<file path="src/rtl/pixel_writeback.sv">
// Write-back stage for the 3x3 kernel path: hands out raster pixel indices,
// accepts one signed kernel result per pixel, normalises and clamps it to an
// unsigned pixel, and writes it to the output frame RAM one cycle later.
module pixel_writeback #(
  parameter int N      = 256,
  parameter int DATA_W = 17,
  parameter int PIX_W  = 8,
  parameter int ADDR_W = 16,
  parameter int SHIFT  = 0
) (
  input  logic              clk,
  input  logic              rst,
  input  logic              start,
  input  logic              in_valid,
  input  logic [DATA_W-1:0] in_data,
  output logic              in_ready,
  output logic [ADDR_W-1:0] pixel_index,
  output logic              wr_en,
  output logic [ADDR_W-1:0] wr_addr,
  output logic [PIX_W-1:0]  wr_data,
  output logic              busy,
  output logic              done
);

  typedef enum logic [1:0] {
    S_IDLE,
    S_RUN,
    S_FLUSH,
    S_DONE
  } state_t;

  localparam logic [ADDR_W-1:0] LAST_IDX = ADDR_W'(N * N - 1);

  state_t state;
  state_t state_nxt;

  logic signed [DATA_W-1:0] in_data_s;
  logic                     accept;

  logic                     vld_p1;
  logic        [ADDR_W-1:0] wr_addr_p1;
  logic        [PIX_W-1:0]  wr_data_p1;

  // Normalise by SHIFT, then clamp to [0, 2**PIX_W-1] at full input width so
  // large magnitudes cannot alias into the pixel range.
  function automatic logic [PIX_W-1:0] sat_pix(input logic signed [DATA_W-1:0] d);
    logic signed [DATA_W-1:0] v;
    logic signed [DATA_W-1:0] pmax;
    pmax = DATA_W'((2 ** PIX_W) - 1);
    v    = d >>> SHIFT;
    if (v < 0)
      sat_pix = '0;
    else if (v > pmax)
      sat_pix = '1;
    else
      sat_pix = v[PIX_W-1:0];
  endfunction

  assign in_data_s = $signed(in_data);
  assign accept    = in_valid & in_ready;

  // State register.
  always_ff @(posedge clk or posedge rst) begin
    if (rst)
      state <= S_IDLE;
    else
      state <= state_nxt;
  end

  // Next-state and handshake/status decode.
  always_comb begin
    state_nxt = state;
    in_ready  = 1'b0;
    busy      = 1'b0;
    done      = 1'b0;
    case (state)
      S_IDLE: begin
        if (start)
          state_nxt = S_RUN;
      end
      S_RUN: begin
        in_ready = 1'b1;
        busy     = 1'b1;
        if (in_valid && (pixel_index == LAST_IDX))
          state_nxt = S_FLUSH;
      end
      S_FLUSH: begin
        busy      = 1'b1;
        state_nxt = S_DONE;
      end
      S_DONE: begin
        done      = 1'b1;
        state_nxt = S_IDLE;
      end
      default: state_nxt = S_IDLE;
    endcase
  end

  // Raster index: cleared on frame start, advanced per accept, parks on the
  // last pixel until the next frame.
  always_ff @(posedge clk or posedge rst) begin
    if (rst)
      pixel_index <= '0;
    else if ((state == S_IDLE) && start)
      pixel_index <= '0;
    else if (accept && (pixel_index != LAST_IDX))
      pixel_index <= pixel_index + 1'b1;
  end

  // ---- stage p0 -> p1: accepted result becomes a RAM write ----
  // Write port register; address/data hold between writes.
  always_ff @(posedge clk or posedge rst) begin
    if (rst) begin
      vld_p1     <= 1'b0;
      wr_addr_p1 <= '0;
      wr_data_p1 <= '0;
    end else begin
      vld_p1 <= accept;
      if (accept) begin
        wr_addr_p1 <= pixel_index;
        wr_data_p1 <= sat_pix(in_data_s);
      end
    end
  end

  assign wr_en   = vld_p1;
  assign wr_addr = wr_addr_p1;
  assign wr_data = wr_data_p1;

endmodule

</file>
<file path="config.mk">
export PLATFORM = ihp-sg13g2
export DESIGN_NAME = pixel_writeback
export DESIGN_NICKNAME = d
export VERILOG_FILES = /design/src/rtl/pixel_writeback.sv
export SDC_FILE = /design/constraint.sdc
export NUM_CORES = 1
export LEC_CHECK = 0
export BUFFER_PORTS_ARGS = -buffer_cell sg13g2_buf_2
export CAP_MARGIN = 5
export CORE_MARGIN = 20
export CORE_UTILIZATION = 39
export DETAILED_ROUTE_END_ITERATION = 8
export PLACE_DENSITY_LB_ADDON = 0.1
export REMOVE_ABC_BUFFERS = 1
export SLEW_MARGIN = 20
export SYNTH_ARGS = -nofsm -noshare
export SYNTH_HDL_FRONTEND = slang
export SYNTH_SLANG_ARGS = --single-unit
</file>
<file path="constraint.sdc">
create_clock -name clk -period 1.5 [get_ports clk]
set_input_delay 0.3 -clock clk [delete_from_list [all_inputs] [get_ports clk]]
set_output_delay 0.3 -clock clk [all_outputs]
set_load 0.02 [all_outputs]
</file>
==> results of run 1 <==
## final timing paths
kind,startpoint,slack (ns),cells after the start,to
max in group asynchronous,rst,0.74,4,wr_addr[12]
min in group asynchronous,rst,0.39,2,wr_addr[15]
setup reg to reg,pixel_index[3],0.20,6,pixel_index[13]
hold reg to reg,wr_addr[14],0.29,2,wr_addr[14]
setup / recovery,pixel_index[3],0.20,6,pixel_index[13]
hold / removal,start,0.28,3,state[0]
## Yosys cell counts (all sizes together), types with 6 or more instances
cell and count:
dfrbpq 43, nor2 22, mux2 14, nand2 14, a21o 13, nor3 12
o21ai 11, inv 7, nand4 7, nor4 7, buf 6, nand3 6
xnor2 6
## cell type report
class                      instances  area share (%)
clock buffer                       9            2.91
clock inverter                     5           0.607
inverter                           7           0.850
multi-input combinational        127            30.8
sequential                        43            47.0
timing repair buffer              94            17.9
## kinds of logic after synthesis
logic type / Yosys count / share of synthesized area (%)
muxes: 14 / 7.18
xor gates and xnor gates: 6 / 2.43
and+or+nand+nor: 81 / 20.9
AOI/OAI and AO/OA: 26 / 7.89
DFF: 43 / 58.7
buffers and inverters: 13 / 2.88
## sequential cells by signal, indices dropped and copies added, names as in the netlist
signal,count
wr_addr,16
wr_data,8
state,2
pixel_index,16
wr_en,1
## through the flow
stage / worst slack (ns) / power (mW) / utilization [%] / cell area, µm²
after floorplan: -0.640 / 2.08 / - / 3520
after global placement: 0.202 / 2.30 / 49.9 / 4330
after detailed placement: 0.160 / 2.30 / 49.9 / 4330
after CTS: 0.219 / 2.80 / 51.7 / 4480
after global routing: 0.105 / 2.88 / 51.7 / 4480
final: 0.205 / 2.76 / 51.7 / 4480
## power breakdown
group / internal [mW] / switching [mW]
registers: 1.75 / 0.0480
clock network: 0.230 / 0.260
logic: 0.208 / 0.270
## worst min-delay path, cell delays in order
cell and delay, ns:
buf_2 0.06, nor2_1 0.06, o21ai_1 0.06
## per-layer routing
metal,global-route usage [%],part of all wire (%)
Metal3,9.56,45
Metal4,0,1.3
Metal2,14.3,53
Metal5,0,0
## placed cells by master (no fill, tap or decap), drive strengths merged
cell type | Yosys | final
buf | 6 | 103
dfrbpq | 43 | 43
nor2 | 22 | 22
nand2 | 14 | 14
mux2 | 14 | 14
a21o | 13 | 13
inv | 7 | 12
nor3 | 12 | 12
o21ai | 11 | 11
nand4 | 7 | 7
nor4 | 7 | 7
nand3 | 6 | 6
xnor2 | 6 | 6
and2 | 3 | 3
and3 | 3 | 3
a21oi | 2 | 2
nor2b | 2 | 2
or2 | 2 | 2
nand3b | 1 | 1
and4 | 1 | 1
or4 | 1 | 1
==> impl_metrics.toml, run 1 <==
[clock_network]
clkLatencyLatePin_ns = 0.23
clock-root-buffer = "buf_4"
clk_pin_slew_ns = 0.05
cts_buffers = 9
cts-resized-gates = 0
cts.sinks = 43
htree_num_levels = 3
tritoncts = "done"
postCtsSetupBuffers = 0
postCtsHoldBufs = 0
cts_buffer_depth = 2

[grt]
grt.total_usage_pct = 5.83
grt_overflow = 0
grt_max_degree = 9
grt_pass1_vias = 1756
grt_pass1_wl_um = 11400
antenna_found_initial = 0

[run]
max-cap-violations = 0

[drt]
finalWirelength_um = 7560
ant_nets = 0
routedWlPerCell_um = 26.5
vias_per_cell = 5.73
dr_wl_metal3_um = 3430
drc = 0
vias = 1633
dr.pass1.iters = 4
wl_metal4_um = 102
drt_iter0_drc = 80
wl_metal2_um = 4020

[hold_path]
hp-class = "input pin to flop"

[logic_synthesis]
yosysTopAreaCellShare_pct = 58.7
synth_cells = 183
yosysSeqAreaShare_pct = 58.7
yosys_most_used_dff = "dfrbpq_1"
yosys_warnings = 1
synth_seq_cells = 43
synth_area_per_cell_um2 = 19.6
netlist_area_mm2 = 0.00359
synth_area_leaders = "dfrbpq_1, mux2_1, a21o_1"
yosysTopAreaCell = "dfrbpq_1"
ys_types = 25

[floorplanning]
pin_count = 65
die_w_um = 136
core_mm2 = 0.00867
taps = 0
initial_core_util_pct = 41.4
die_area_mm2 = 0.0185
die_y_um = 136
rows = 24

[sta]
relSlewSlack_pct = 90.6
finalCritPeriodShare_pct = 86.3
max_freq_ghz = 0.772
fin_crit_ns = 1.30
slew_viol_final = 0
clock_skew_ns = 0.00730
drv_fanout = 0
rsz0062_at_grt = "no"
tns_ns = 0
tightest_slew_ns = 0.237
hold_viol = 0
setup_viol = 0
hold_slack_ns = 0.281

[layout]
area.growth.synth_to_final_pct = 24.9
multi_input_area_mm2 = 0.00138
drive_gt1_share_pct = 28.8
nNetsFinal = 303
fillers = 520
n_antenna_cell = 0
instances_no_fill = 285
seq_area_mm2 = 0.00211

[power_and_ir_drop]
p_leak_nw = 278
p_per_area_mw_per_mm2 = 616
irDropWorstVdd_mv = 5.23

[worst_setup_path]
cp_max_fo = 5
path_class = "flop to flop"
cp_slowest_cell = "nand4_1"
cp-end-kind = "flop"
path_cells = "nand4_1, buf_1, nor4_2, nand3_1, mux2_1, and2_1"
path_delay_family = "simple AND/OR/NAND/NOR gates"
worst_path_largest_cell_delay_ns = 0.23
crit_required_ns = 1.62
cp-start-kind = "flop"
crit_arrival_ns = 1.41
cp_num_buf_inv = 1

[run_status]
status = "completed"

[placed_design]
io_buffer_count = 64
gp_congestion = 0.516
dp_hpwl_um = 6050
placed_cells = 271
Note: power is estimated with default switching activity, not from simulation.
==> run 2: changes to the inputs <==
clock period = 1.42 ns   (was 1.5 ns; I/O delays follow)
==> run 2 against run 1 <==
Effect of this change: final cell count increased by 1.4%; clock-buffer cell count unchanged; die area unchanged; critical endpoint unchanged; largest power group unchanged.
==> impl_metrics.toml, run 2 (same netlist as run 1, synthesis figures left out) <==
[layout]
area.growth.synth_to_final_pct = 25.9
fillers = 526
multi_input_area_mm2 = 0.00138
final_cell_mix = "buf_2, dfrbpq_1, buf_1, nor2_1, nand2_1"
nNetsFinal = 307
seq_area_mm2 = 0.00211
n_antenna_cell = 0
postLayoutCellArea_mm2 = 0.00452
drive_gt1_share_pct = 28.4
final_common_cell = "buf_2"

[sta]
tns_ns = 0
setup_ws_ns = 0.173
tightest_slew_ns = 0.229
hold_viol = 0
max_freq_ghz = 0.802
setup_viol = 0
fin_crit_ns = 1.25
finalCritPeriodShare_pct = 87.8
drv_fanout = 0
relSlewSlack_pct = 90.8
slew_viol_final = 0
rsz0062_at_grt = "no"
clock_skew_ns = 0.00515

[drt]
routedWlPerCell_um = 26.6
vias_per_cell = 5.71
ant_nets = 0
drt_iter0_drc = 107
dr.pass1.iters = 4
vias = 1651
finalWirelength_um = 7690
drc = 0

[grt]
grt_pass1_vias = 1772
grt_pass1_wl_um = 11600
grt_use_metal3_pct = 9.80
busiest_layer = "Metal2"
grt_max_degree = 9
antenna_found_initial = 0
grt_overflow = 0
metal2_usage_pct = 14.3
grtUsagemetal4_pct = 0
grt.total_usage_pct = 5.89

[placed_design]
gp_congestion = 0.512
io_buffer_count = 64
dp_slack_ns = 0.142
placed_cell_area_mm2 = 0.00436
dp_hpwl_um = 6040

[worst_setup_path]
cp-start-kind = "flop"
worst_path_largest_cell_delay_ns = 0.22
path_class = "flop to flop"
cp-end-kind = "flop"
cp_slowest_cell = "nor4_2"
path_cells = "nand4_1, buf_1, nor4_2, nand3_1, mux2_1, and2_1"
crit_required_ns = 1.54
crit_arrival_ns = 1.37
cp_max_fo = 5

[power_and_ir_drop]
p_per_area_mw_per_mm2 = 647
irDropWorstVdd_mv = 4.34
p_leak_nw = 277

[clock_network]
postCtsHoldBufs = 0
postCtsSetupBuffers = 0
cts-resized-gates = 0
clk_pin_slew_ns = 0.05
tritoncts = "done"
clock-root-buffer = "buf_4"
cts.sinks = 43
htree_num_levels = 3
clkLatencyLatePin_ns = 0.23
cts_buffers = 9
cts_buffer_depth = 2

[floorplanning]
initial_core_util_pct = 41.4
pin_count = 65
taps = 0
die_area_mm2 = 0.0185
die_y_um = 136
rows = 24
die_w_um = 136
core_mm2 = 0.00867

[hold_path]
hp-class = "input pin to flop"

[run]
max-cap-violations = 0

[run_status]
status = "completed"
[run 2: cell types whose count changed in the layout (fill, tap and decap cells not counted)]
cell   delta
buf_1     +4
buf_2     -1
buf_4     +1
[run 2: final timing paths]
| path | from | to | slack, ns | cells after the start |
|---|---|---|---|---|
| hold / removal | start | state[0] | 0.27 | 3 |
| hold reg to reg | wr_addr[6] | wr_addr[6] | 0.29 | 2 |
| max in group asynchronous | rst | pixel_index[1] | 0.72 | 3 |
| setup reg to reg | pixel_index[3] | pixel_index[13] | 0.17 | 6 |
| min in group asynchronous | rst | wr_addr[6] | 0.41 | 2 |
| setup / recovery | pixel_index[3] | pixel_index[13] | 0.17 | 6 |
[run 2: cell type report]
cell class	count	area share, %
Timing Repair Buffer	98	18.5
Clock buffer	9	2.89
Clock inverter	5	0.602
Inverter	7	0.843
Multi-Input combinational cell	127	30.5
Sequential cell	43	46.6
[run 2: critical path: cells and delay by family (launching register included)]
kind	cells	cell delay, ns
buffers and inverters	1	0.14
DFF	1	0.19
and+or+nand+nor	4	0.66
muxes	1	0.15
[run 2: stage by stage]
step | cells | total power [mW] | util (%) | hold WS [ns]
4_1_cts | 289 | 2.96 | 52.1 | 0.261
3_5_place_dp | 275 | 2.44 | 50.3 | 0.278
5_1_grt | 289 | 3.05 | 52.1 | 0.286
3_3_place_gp | 275 | 2.43 | 50.3 | 0.274
6_report | 289 | 2.93 | 52.1 | 0.272
2_1_floorplan | 177 | 2.20 | - | 0.304
[run 2: per-layer routing]
layer | part of all wire (%) | up-vias | routed length [µm]
Metal5 | 0 | - | 0
Metal4 | 0.49 | 0 | 38
Metal3 | 46 | 6 | 3570
Metal2 | 53 | 753 | 4080
Metal1 | - | 892 | -
[run 2: power breakdown]
part | internal (mW) | total (mW) | switching (mW)
clock | 0.243 | 0.520 | 0.277
combinational | 0.220 | 0.513 | 0.292
sequential | 1.84 | 1.89 | 0.0482
total | 2.31 | 2.93 | 0.617
==> run 3: changes to the inputs <==
ABC_AREA = 1   (was unset)
==> run 3 against run 2 <==
Effect of this change: critical path depth is 4 higher; total power increased by 41%; fmax fell by 8.9%; worst setup slack worse by 0.12 ns; combinational power increased to 2.5 times the previous value; sequential power is 24% higher; clock power is 1% lower; synthesized cell count up 21%; critical endpoint unchanged; highest routed layer unchanged.
==> impl_metrics.toml, run 3 <==
[drt]
routedWlPerCell_um = 22.9
vias = 1755
vias_per_cell = 5.30
drc = 0
drt_iter0_drc = 86
ant_nets = 0
dr.pass1.iters = 4
finalWirelength_um = 7590

[grt]
grt_pass1_wl_um = 11600
grt_overflow = 0
grt_max_degree = 9
grt_pass1_vias = 1842
grt.total_usage_pct = 5.67
antenna_found_initial = 0

[sta]
hold_slack_ns = 0.265
hold_viol = 0
setup_viol = 0
drv_fanout = 0
slew_viol_final = 0
rsz0062_at_grt = "yes"
setup_ws_ns = 0.0510
fin_crit_ns = 1.37
finalCritPeriodShare_pct = 96.4
max_freq_ghz = 0.730
relSlewSlack_pct = 87.3
tightest_slew_ns = 0.318
clock_skew_ns = 0.00327

[logic_synthesis]
synth_area_per_cell_um2 = 16.5
yosys_warnings = 1
synth_cells = 221
yosys_most_used_dff = "dfrbpq_1"
yosysTopAreaCellShare_pct = 57.8
netlist_area_mm2 = 0.00365
yosysSeqAreaShare_pct = 57.8
synth_top_cells_by_count = "dfrbpq_1, inv_1, o21ai_1, nor2_1, a21oi_1"
synth_area_leaders = "dfrbpq_1, o21ai_1, inv_1"
yosysTopAreaCell = "dfrbpq_1"
synth_seq_cells = 43
ys_types = 19
yosysMostFrequentCell = "dfrbpq_1"

[hold_path]
worstHoldStart = "start"
hp-class = "input pin to flop"
hold_end = "state[0]"
holdPathStages = 3

[floorplanning]
die_area_mm2 = 0.0187
pin_count = 65
die_y_um = 137
initial_core_util_pct = 41.7
core_mm2 = 0.00875
taps = 0
rows = 24
die_w_um = 137

[clock_network]
cts_buffers = 9
cts.sinks = 43
htree_num_levels = 3
clock-root-buffer = "buf_4"
clk_pin_slew_ns = 0.05
tritoncts = "done"
cts_buffer_depth = 2
clkLatencyLatePin_ns = 0.23

[layout]
area.growth.synth_to_final_pct = 27.2
nNetsFinal = 349
drive_gt1_share_pct = 29.0
n_antenna_cell = 0
final_common_cell = "buf_2"
final_cell_mix = "buf_2, inv_1, dfrbpq_1, o21ai_1, buf_1"
postLayoutCellArea_mm2 = 0.00464

[placed_design]
io_buffer_count = 64
gp_congestion = 0.496
dp_hpwl_um = 6070
dp_slack_ns = -0.0234
placed_cell_area_mm2 = 0.00440

[worst_setup_path]
timing.rr.start = "pixel_index[3]"
reg2reg_depth = 10
r2r-end = "pixel_index[13]"
reg2reg_slack_ns = 0.05
path_class = "flop to flop"
crit_arrival_ns = 1.47
crit_required_ns = 1.52
cp-end-kind = "flop"
cp-start-kind = "flop"
cp_max_fo = 3

[power_and_ir_drop]
irDropWorstVdd_mv = 5.88
p_leak_nw = 273
p_per_area_mw_per_mm2 = 891

[run_status]
status = "completed"

[run]
max-cap-violations = 0
[run 3: changes by cell type after synthesis, sizes merged, moves of 6 or more]
cell,before,now
inv,7,35
o21ai,11,33
a21oi,2,20
a21o,13,0
mux2,14,2
nand3,6,15
nor3,12,4
nand2,14,20
[run 3: routing by layer]
layer / track usage, % / vias up / routed length (µm) / part of all wire, %
Metal3: 9.48 / 6 / 3630 / 48
Metal4: 0 / 0 / 28 / 0.37
Metal2: 13.7 / 777 / 3930 / 52
Metal1: - / 972 / - / -
Metal5: 0 / - / 0 / 0
[run 3: worst max path at each step]
stage,end,slack [ns],startpoint
finish,pixel_index[13],0.05,pixel_index[3]
global route,pixel_index[11],-0.06,pixel_index[0]
floorplan,pixel_index[13],-0.72,state[0]
detailed placement,pixel_index[4],-0.02,pixel_index[3]
global placement,pixel_index[5],0.09,pixel_index[2]
CTS,pixel_index[6],-0.0003,pixel_index[3]
[run 3: final cells by class]
| type | count | area (µm²) |
|---|---|---|
| Clock inverter | 5 | 27.2 |
| Inverter | 35 | 191 |
| Sequential cell | 43 | 2110 |
| Clock buffer | 9 | 131 |
| Multi-Input combinational cell | 134 | 1260 |
| Fill cell | 536 | 4110 |
| Timing Repair Buffer | 105 | 913 |
[run 3: worst max-delay path, cell delays in order, from the launching register on]
cell	delay [ns]
dfrbpq_2	0.20
nand2_2	0.05
nor2_2	0.07
buf_2	0.08
nand4_1	0.14
nor3_2	0.11
nand3_1	0.20
nor3_2	0.14
xnor2_1	0.12
nand3_1	0.08
o21ai_1	0.05
[run 3: where the power goes]
group | internal [mW] | total, mW | switching, mW
logic | 0.515 | 1.29 | 0.771
clock network | 0.243 | 0.514 | 0.271
registers | 2.21 | 2.34 | 0.126
[run 3: cell families (layout without fill, tap and decap cells)]
| family | Yosys count | in the layout | synth area share [%] |
|---|---|---|---|
| AOI/OAI and AO/OA | 53 | 53 | 13.2 |
| xor gates and xnor gates | 9 | 9 | 3.58 |
| buffers and inverters | 44 | 154 | 7.81 |
| DFF | 43 | 43 | 57.8 |
| muxes | 2 | 2 | 0.995 |
| and+or+nand+nor | 70 | 70 | 16.7 |
[run 3: stage by stage]
stage / power [mW] / instances / setup TNS (ns) / utilization, %
2_1_floorplan: 3.04 / 212 / -20.41 / -
3_3_place_gp: 3.61 / 312 / 0 / 50.3
3_5_place_dp: 3.63 / 312 / -0.0406 / 50.3
4_1_cts: 4.16 / 330 / -0.000333 / 52.7
5_1_grt: 4.38 / 331 / -0.603 / 53.0
6_report: 4.14 / 331 / 0 / 53.0
[run 3: timing repair]
action                                  in CTS  in global routing
cloned                                       0                  0
pin swaps                                    5                  5
hold buffers                                 0                  0
setup buffers                                4                  1
endpoints found under the hold margin        0                  0
gates resized for setup                      7                  6
endpoints found under the setup margin      12                 17
